$ cat src/rtl/color_roll_if.sv
// Handshake bundle between the game FSM / color detector and the roll controller.
interface color_roll_if;
    logic        roll_start;
    logic        roll_abort;
    logic        color_valid;
    logic [1:0]  dominant_color;
    logic [15:0] color_confidence;
    logic        move_valid;
    logic        move_ready;
    logic [1:0]  move_steps;
    logic [15:0] locked_confidence;
    logic        busy;
    logic        timeout;
    logic [1:0]  state;

    modport master (
        output roll_start, roll_abort, color_valid, dominant_color, color_confidence, move_ready,
        input  move_valid, move_steps, locked_confidence, busy, timeout, state
    );

    modport slave (
        input  roll_start, roll_abort, color_valid, dominant_color, color_confidence, move_ready,
        output move_valid, move_steps, locked_confidence, busy, timeout, state
    );
endinterface

$ cat src/rtl/color_roll_controller.sv
// Debounces per-frame color detections into a single locked move, with timeout and abort.
module color_roll_controller #(
    parameter int unsigned STABLE_FRAMES  = 4,
    parameter logic [15:0] MIN_CONFIDENCE = 16'd200,
    parameter logic [7:0]  TIMEOUT_FRAMES = 8'd120
) (
    input logic         clk,
    input logic         reset,
    color_roll_if.slave bus
);
    localparam logic [3:0] StableTarget = 4'(STABLE_FRAMES);

    typedef enum logic [1:0] {
        StIdle   = 2'b00,
        StSettle = 2'b01,
        StIssue  = 2'b10
    } state_e;

    state_e      state_q, state_d;
    logic [1:0]  candidate_q, candidate_d;
    logic [3:0]  stable_cnt_q, stable_cnt_d;
    logic [7:0]  frame_cnt_q, frame_cnt_d;
    logic        move_valid_q, move_valid_d;
    logic [1:0]  move_steps_q, move_steps_d;
    logic [15:0] locked_conf_q, locked_conf_d;
    logic        timeout_q, timeout_d;

    logic        qualify;
    logic [7:0]  frame_nxt;
    logic [3:0]  stable_nxt;
    logic [1:0]  candidate_nxt;

    assign qualify = bus.color_valid && (bus.dominant_color != 2'b00) &&
                     (bus.color_confidence >= MIN_CONFIDENCE);

    // Counter updates a SETTLE frame would produce; only committed when color_valid is seen.
    always_comb begin
        frame_nxt     = (frame_cnt_q == 8'hff) ? 8'hff : frame_cnt_q + 8'd1;
        stable_nxt    = 4'd0;
        candidate_nxt = 2'b00;
        if (qualify) begin
            candidate_nxt = bus.dominant_color;
            if (bus.dominant_color == candidate_q) begin
                stable_nxt = (stable_cnt_q == 4'hf) ? 4'hf : stable_cnt_q + 4'd1;
            end else begin
                stable_nxt = 4'd1;
            end
        end
    end

    always_comb begin
        state_d       = state_q;
        candidate_d   = candidate_q;
        stable_cnt_d  = stable_cnt_q;
        frame_cnt_d   = frame_cnt_q;
        move_valid_d  = move_valid_q;
        move_steps_d  = move_steps_q;
        locked_conf_d = locked_conf_q;
        timeout_d     = 1'b0;

        unique case (state_q)
            StIdle: begin
                if (bus.roll_start && !bus.roll_abort) begin
                    state_d      = StSettle;
                    candidate_d  = 2'b00;
                    stable_cnt_d = 4'd0;
                    frame_cnt_d  = 8'd0;
                end
            end
            StSettle: begin
                if (bus.roll_abort) begin
                    state_d = StIdle;
                end else if (bus.color_valid) begin
                    frame_cnt_d  = frame_nxt;
                    stable_cnt_d = stable_nxt;
                    candidate_d  = candidate_nxt;
                    // Lock is checked first so it wins over a coincident timeout.
                    if (qualify && stable_nxt == StableTarget) begin
                        state_d       = StIssue;
                        move_valid_d  = 1'b1;
                        move_steps_d  = candidate_nxt;
                        locked_conf_d = bus.color_confidence;
                    end else if (frame_nxt == TIMEOUT_FRAMES) begin
                        state_d   = StIdle;
                        timeout_d = 1'b1;
                    end
                end
            end
            StIssue: begin
                // A coincident ready completes delivery; abort alone drops the move.
                if ((move_valid_q && bus.move_ready) || bus.roll_abort) begin
                    state_d      = StIdle;
                    move_valid_d = 1'b0;
                end
            end
            default: state_d = StIdle;
        endcase
    end

    always_ff @(posedge clk or posedge reset) begin
        if (reset) begin
            state_q       <= StIdle;
            candidate_q   <= 2'b00;
            stable_cnt_q  <= 4'd0;
            frame_cnt_q   <= 8'd0;
            move_valid_q  <= 1'b0;
            move_steps_q  <= 2'b00;
            locked_conf_q <= 16'd0;
            timeout_q     <= 1'b0;
        end else begin
            state_q       <= state_d;
            candidate_q   <= candidate_d;
            stable_cnt_q  <= stable_cnt_d;
            frame_cnt_q   <= frame_cnt_d;
            move_valid_q  <= move_valid_d;
            move_steps_q  <= move_steps_d;
            locked_conf_q <= locked_conf_d;
            timeout_q     <= timeout_d;
        end
    end

    assign bus.move_valid        = move_valid_q;
    assign bus.move_steps        = move_steps_q;
    assign bus.locked_confidence = locked_conf_q;
    assign bus.timeout           = timeout_q;
    assign bus.state             = state_q;
    assign bus.busy              = (state_q != StIdle);
endmodule
$ cat src/flat_wrapper.sv
// flat-port wrapper written by rule: the top's interface ports become plain ports
module color_roll_controller_flat 
#(
    parameter int unsigned STABLE_FRAMES  = 4,
    parameter logic [15:0] MIN_CONFIDENCE = 16'd200,
    parameter logic [7:0]  TIMEOUT_FRAMES = 8'd120
)
  (clk, reset, bus_roll_start, bus_roll_abort, bus_color_valid, bus_dominant_color, bus_color_confidence, bus_move_ready, bus_move_valid, bus_move_steps, bus_locked_confidence, bus_busy, bus_timeout, bus_state);
  color_roll_if bus_i ();
  input logic clk;
  input logic reset;
  input wire logic [$bits(bus_i.roll_start)-1:0] bus_roll_start;
  input wire logic [$bits(bus_i.roll_abort)-1:0] bus_roll_abort;
  input wire logic [$bits(bus_i.color_valid)-1:0] bus_color_valid;
  input wire logic [$bits(bus_i.dominant_color)-1:0] bus_dominant_color;
  input wire logic [$bits(bus_i.color_confidence)-1:0] bus_color_confidence;
  input wire logic [$bits(bus_i.move_ready)-1:0] bus_move_ready;
  output wire logic [$bits(bus_i.move_valid)-1:0] bus_move_valid;
  output wire logic [$bits(bus_i.move_steps)-1:0] bus_move_steps;
  output wire logic [$bits(bus_i.locked_confidence)-1:0] bus_locked_confidence;
  output wire logic [$bits(bus_i.busy)-1:0] bus_busy;
  output wire logic [$bits(bus_i.timeout)-1:0] bus_timeout;
  output wire logic [$bits(bus_i.state)-1:0] bus_state;
  assign bus_i.roll_start = bus_roll_start;
  assign bus_i.roll_abort = bus_roll_abort;
  assign bus_i.color_valid = bus_color_valid;
  assign bus_i.dominant_color = bus_dominant_color;
  assign bus_i.color_confidence = bus_color_confidence;
  assign bus_i.move_ready = bus_move_ready;
  assign bus_move_valid = bus_i.move_valid;
  assign bus_move_steps = bus_i.move_steps;
  assign bus_locked_confidence = bus_i.locked_confidence;
  assign bus_busy = bus_i.busy;
  assign bus_timeout = bus_i.timeout;
  assign bus_state = bus_i.state;
  color_roll_controller #(.STABLE_FRAMES(STABLE_FRAMES), .MIN_CONFIDENCE(MIN_CONFIDENCE), .TIMEOUT_FRAMES(TIMEOUT_FRAMES)) u_core (.clk(clk), .reset(reset), .bus(bus_i));
endmodule
$ cat config.mk
export PLATFORM = asap7
export DESIGN_NAME = color_roll_controller_flat
export DESIGN_NICKNAME = d
export VERILOG_FILES = /design/src/rtl/color_roll_if.sv /design/src/rtl/color_roll_controller.sv /design/src/flat_wrapper.sv
export SDC_FILE = /design/constraint.sdc
export NUM_CORES = 1
export LEC_CHECK = 0
export ABC_AREA = 1
export BUFFER_PORTS_ARGS = -buffer_cell BUFx2_ASAP7_75t_R
export CORE_MARGIN = 1
export CORE_UTILIZATION = 40
export CORNER = BC
export DETAILED_ROUTE_END_ITERATION = 8
export PLACE_DENSITY = 0.75
export SETUP_SLACK_MARGIN = 10.0
export SLEW_MARGIN = 15
export SYNTH_ARGS = -nofsm -noshare
export SYNTH_HDL_FRONTEND = slang
export SYNTH_SLANG_ARGS = --single-unit
$ cat constraint.sdc
# times in ps, capacitances in fF
create_clock -name clk -period 170 [get_ports clk]
set_input_delay 42.5 -clock clk [delete_from_list [all_inputs] [get_ports clk]]
set_output_delay 42.5 -clock clk [all_outputs]
set_load 10 [all_outputs]
* Word level (Yosys, flattened, before mapping) *
Cells that the tools add are included.

cells by class
  add/subtract/negate cells = 2
  magnitude comparators = 1
  eq/ne operators = 14
  muxes and demuxes = 34
  bitwise gates (word level) = 1
  reduce and logical (&&, ||, !) cells = 16

operators by type and width
  operator             number
  $mux 8               4
  $mux 4               6
  $mux 2               10
  $ge 16x8->1 const B  1
  $pmux 8 s2           1
  $reduce_and 4->1     3
  $mux 1               9
  $add 8x1->8 const B  1
  $eq 8x7->1 const B   1
  $eq 8x8->1 const B   1
  $pmux 4 s2           1
  $reduce_bool 2->1    4
  $ne 2x1->1 const B   3
  $pmux 2 s3           1
  $logic_and 1x1->1    5
  $reduce_and 5->1     1
  $add 4x1->4 const B  1
  $eq 4x3->1 const B   1
  $eq 4x4->1 const B   1
  $ne 2x2->1 const B   2
  $ne 4x2->1 const B   1
  $pmux 2 s2           1
  $ne 3x3->1 const B   1
  $eq 2x1->1 const B   1
  7 further kinds      7

storage, ports and cells
  register bits after elaboration = 36
  input port bits = 24
  output and inout bits = 23
  logic and storage cells = 76

* Logic depth before layout (Yosys ltp) *
  word-level depth = 10
  depth in mapped cells = 10
  gate-level depth less buffers = 9

* Least setup slack after synthesis *
No wires, ideal clock.

  path kind = register -> register
  from = register u_core.state_q[0], in the netlist u_core.bus.state[0]
  to = register u_core.frame_cnt_q[6]
  library setup time = 14.6 ps
  arrival = 184.1 ps
  required time = 155.4 ps
  setup slack = -28.7 ps
  cell stages (with the launch flop) = 9
  buffers on the path = 1
  path through = DFFASRHQNx1 INVx3 AND3x1 BUFx4f NAND2x2 AND2x4 INVx4 OAI21x1 AO21x2

on the way
  cells in the longest elaborated chain, start to end = 3

ends and longest elaborated chain
  item                                                  RTL line                      RTL
  start, declared                                       color_roll_controller.sv:19   state_e state_q, state_d;
  start signal, assigned                                color_roll_controller.sv:102  state_q <= StIdle;
  start signal, assigned                                color_roll_controller.sv:111  state_q <= state_d;
  $eq 2x1->1 / $logic_not 2->1 (equally long branches)  color_roll_controller.sv:61   unique case (state_q)
  $ne 2x2->1 (no source line) (tied with other cells)   n/a
  $reduce_and 4->1 (no source line)                     n/a
  end signal, assigned                                  color_roll_controller.sv:114  frame_cnt_q <= frame_cnt_d;
  end, declared                                         color_roll_controller.sv:22   logic [7:0] frame_cnt_q, frame_cnt_d;

Parallel ways exist; a longest one is shown, timed or not.
A chain may end at the register's enable or synchronous reset.

* Worst setup path after layout *
  from = register u_core.stable_cnt_q[1]
  to = register u_core.locked_conf_q[2], in the netlist u_core.bus.locked_confidence[2]

on the way
  cells in the longest elaborated chain, start to end = 7

ends and longest elaborated chain
  item                                              RTL line                      RTL
  start, declared                                   color_roll_controller.sv:21   logic [3:0] stable_cnt_q, stable_cnt_d;
  start signal, assigned                            color_roll_controller.sv:113  stable_cnt_q <= stable_cnt_d;
  $add 4x1->4 / $eq 4x4->1 (equally long branches)  color_roll_controller.sv:44   stable_nxt = (stable_cnt_q == 4'hf) ? 4'hf : stable_cnt_q + 4'd1;
  $mux 4 *                                          color_roll_controller.sv:44
  $mux 4 *                                          color_roll_controller.sv:43   if (bus.dominant_color == candidate_q) begin
  $mux 4 *                                          color_roll_controller.sv:41   if (qualify) begin
  $eq 4x3->1 *                                      color_roll_controller.sv:78   if (qualify && stable_nxt == StableTarget) begin
  $logic_and 1x1->1 *                               color_roll_controller.sv:78
  $reduce_and 4->1 (no source line) *               n/a
  end signal, assigned                              color_roll_controller.sv:117  locked_conf_q <= locked_conf_d;
  end, declared                                     color_roll_controller.sv:25   logic [15:0] locked_conf_q, locked_conf_d;

Every way passes the cells marked *; elsewhere a longest branch is shown, timed or not.

==> reports/qor.csv <==
stage,metric,value,unit
status,status,"finished, violations left",
status,failed_checks,negative setup slack,
final_layout,drive_gt1_frac,0.463,
clock_network,clock_sinks,36,
pwr,vdd_ir_drop_max,3480,uV
critical_path,start_kind,flop,
clock_network,clk_latency,39,ps
sta,setup_tns,-648,ps
pwr,comb_power_share,0.302,
sta,finalClockSkew,3.71,ps
hold_path,worstHoldPathType,in2reg,
sta,final-setup-viol-count,25,
final_layout,syn_to_final_growth,45.0,%
critical_path,worstPathRequired,195,ps
floorplanning,die_x,10.9,um
clock_network,cts-hold-fix-buffers,0,
global_routing,grt_pass1_vias,2349,
global_routing,grt_start_max_net_pins,37,
global_routing,grt_util_all_layers,0.0668,
logic_synthesis,synth_cells,230,
sta,hold_violations,0,
placement,hpwl,478,um
pwr,p_seq_frac,0.353,
pwr,power.leakage,28.8,nW
floorplanning,coreArea,76.5,um^2
global_routing,overflow,0,
sta,rsz0062_at_grt,true,
floorplanning,die-area,119,um^2
sta,slew_viol_final,0,
final_layout,mostFrequentLayoutCell,BUFx3,
route,drt_wl_total,631,um
placement,gp_congestion,0.567,
sta,fin_hold_ws,12.6,ps
critical_path,cp.arrival,227,ps
route,dr.pass1.iters,2,
logic_synthesis,ys_ff_latch,36,
final_layout,sequential_cell_area,13.6,um^2
route,viasPerCell,5.57,
sta,post-route-period-util,1.19,
sta,fin_crit,203,ps
clock_network,clockBufferDepth,2,
floorplanning,io_pins,47,
global_routing,grt_first_pass_wirelength,1040,um
sta,relSlewSlack,0.739,
pwr,power.switching,205,uW
pwr,swShare,0.361,
final_layout,multi_input_area,14.6,um^2
sta,fmax,4.94,GHz
clock_network,root_buffer,BUFx2,
logic_synthesis,ys_seq_area_frac,0.432,
critical_path,crit_type,reg2reg,
route,avgRoutedWirePerCell,1.48,um
sta,layout_setup_ws,-32.5,ps
clock_network,clk_pin_slew,23,ps
pwr,intPower,363,uW
logic_synthesis,syn_area_per_cell,0.137,um^2
clock_network,cts_buffers,5,
final_layout,fill_cells,385,
clock_network,htree_levels,2,
critical_path,critPathCaptureType,flop,
floorplanning,die_h,10.9,um
logic_synthesis,synth_cell_types,32,
logic_synthesis,synth_warnings,1,
floorplanning,num_rows,32,
route,vias,2380,
floorplanning,initial_utilization,0.413,
final_layout,final_nets,387,
flow_run,maxCapViolations,0,
final_layout,mostFrequentLayoutCells,"BUFx3 (43), OAI21x1 (42), INVx1 (40), DFFASRHQNx1 (36), TIEHIx1 (36)",
pwr,clockPowerShare,0.345,
route,ant_nets,0,
route,route.detailed.drc,0,
sta,tightest_slew,83.6,ps
critical_path,cp_max_fo,9,
pwr,p_per_area,12400,nW/um^2
logic_synthesis,syn_area,31.6,um^2
clock_network,cts_tree,done,
final_layout,antenna_cells,0,
placement,io_buffers,46,
route,drt_iter0_drc,15,
-- path summary, 6_finish.rpt --
kind / from / to / slack, ps / cells past startpoint
worst max-delay path: u_core.stable_cnt_q[1]$_DFFE_PP0P_ / u_core.bus.locked_confidence[2]$_DFFE_PP0P_ / -33 / 9
worst min-delay path: bus_color_confidence[1] / u_core.bus.locked_confidence[1]$_DFFE_PP0P_ / 13 / 3
worst max register to register: u_core.stable_cnt_q[1]$_DFFE_PP0P_ / u_core.bus.locked_confidence[2]$_DFFE_PP0P_ / -33 / 9
worst min register to register: u_core.frame_cnt_q[5]$_DFFE_PP0P_ / u_core.frame_cnt_q[5]$_DFFE_PP0P_ / 44 / 1
max in group asynchronous: reset / u_core.bus.timeout$_DFF_PP0_ / 120 / 3
min in group asynchronous: reset / u_core.bus.locked_confidence[14]$_DFFE_PP0P_ / 28 / 3
-- flip-flops by register name, indices dropped and copies added (netlist names) --
register and count:
u_core.bus.move_steps 2, u_core.frame_cnt_q 8, u_core.bus.state 2, u_core.candidate_q 2
u_core.stable_cnt_q 4, u_core.bus.timeout 1, u_core.bus.locked_confidence 16, u_core.bus.move_valid 1
-- routing by layer --
metal	global-route usage	share of wire	vias up	wire length, um
M2	0.137	0.36	1276	225
M4	0.0311	0.11	26	67
M6	0	0	0	0
M5	0.0191	0.027	0	17
M1	-	-	947	-
M7	0	0	-	0
M3	0.138	0.51	131	320
-- logic make-up after synthesis --
kind of cell | after synthesis | synth area share
and+or+nand+nor | 44 | 0.150
buffers and inverters | 72 | 0.118
AOI/OAI and AO/OA | 70 | 0.263
DFF | 36 | 0.432
xor gates and xnor gates | 7 | 0.0355
other | 1 | 0.00138
-- critical path, cell delays in order (launching register included) --
cell	delay [ps]
DFFASRHQNx1	56
NOR2x2	15
AND3x1	23
INVx1	8
AOI21x1	13
AOI21x1	15
NAND2x2	17
BUFx6f	19
OAI21x1	10
OAI21x1	7
-- stage by stage --
stage | instance area, um^2 | power (mW) | utilization | setup WS (ps) | std cells
floorplan | 33.4 | 0.311 | - | -25.0 | 265
global placement | 41.6 | 0.360 | 0.544 | -25.7 | 409
detailed placement | 41.6 | 0.362 | 0.544 | -27.8 | 409
CTS | 44.3 | 0.567 | 0.579 | -27.6 | 422
global route | 45.8 | 0.586 | 0.599 | -35.9 | 427
finish | 45.8 | 0.568 | 0.599 | -32.5 | 427
-- power groups by stage --
stage | Combinational (mW) | Sequential (mW) | Clock (mW)
floorplan | 0.102 | 0.209 | 0
global placement | 0.153 | 0.207 | 0
detailed placement | 0.155 | 0.207 | 0
CTS | 0.169 | 0.201 | 0.197
global route | 0.178 | 0.201 | 0.206
finish | 0.171 | 0.201 | 0.196
-- repair_timing --
action,in CTS,in global routing
setup buffers,5,6
setup endpoints to repair,55,54
gates cloned,1,0
gates resized for setup,58,41
pin swaps,18,10
-- final cells by class --
type / count / share of cell area
Tie cell: 36 / 0.0344
Clock buffer: 7 / 0.0156
Inverter: 65 / 0.0713
Timing Repair Buffer: 98 / 0.222
Sequential cell: 36 / 0.298
Tap cell: 64 / 0.0407
Multi-Input combinational cell: 121 / 0.319
-- Yosys cell counts --
library cell	n	area share
BUFx6f	2	0.0092
AND2x2	5	0.014
AOI21x1	6	0.022
NAND2x2	7	0.032
NOR2x2	5	0.023
AO32x1	7	0.026
DFFASRHQNx1	36	0.43
NAND3x1	1	0.0051
TIEHIx1	1	0.0014
AO21x1	2	0.0055
OA21x2	4	0.013
AND2x4	1	0.0046
BUFx5	1	0.0037
OAI22x1	6	0.028
OA211x2	1	0.0037
OR4x1	2	0.0065
INVx4	1	0.0028
AO31x2	1	0.0074
AND4x2	1	0.0037
BUFx2	1	0.0023
INVx2	2	0.0037
XNOR2x2	2	0.010
NAND2x1	8	0.022
INVx3	1	0.0023
XOR2x2	5	0.025
AND3x1	3	0.0083
INVx1	61	0.084
AO21x2	1	0.0032
OAI21x1	42	0.16
BUFx3	2	0.0055
BUFx4f	1	0.0037
NOR2x1	11	0.030
Power figures use the tool's default switching activity.
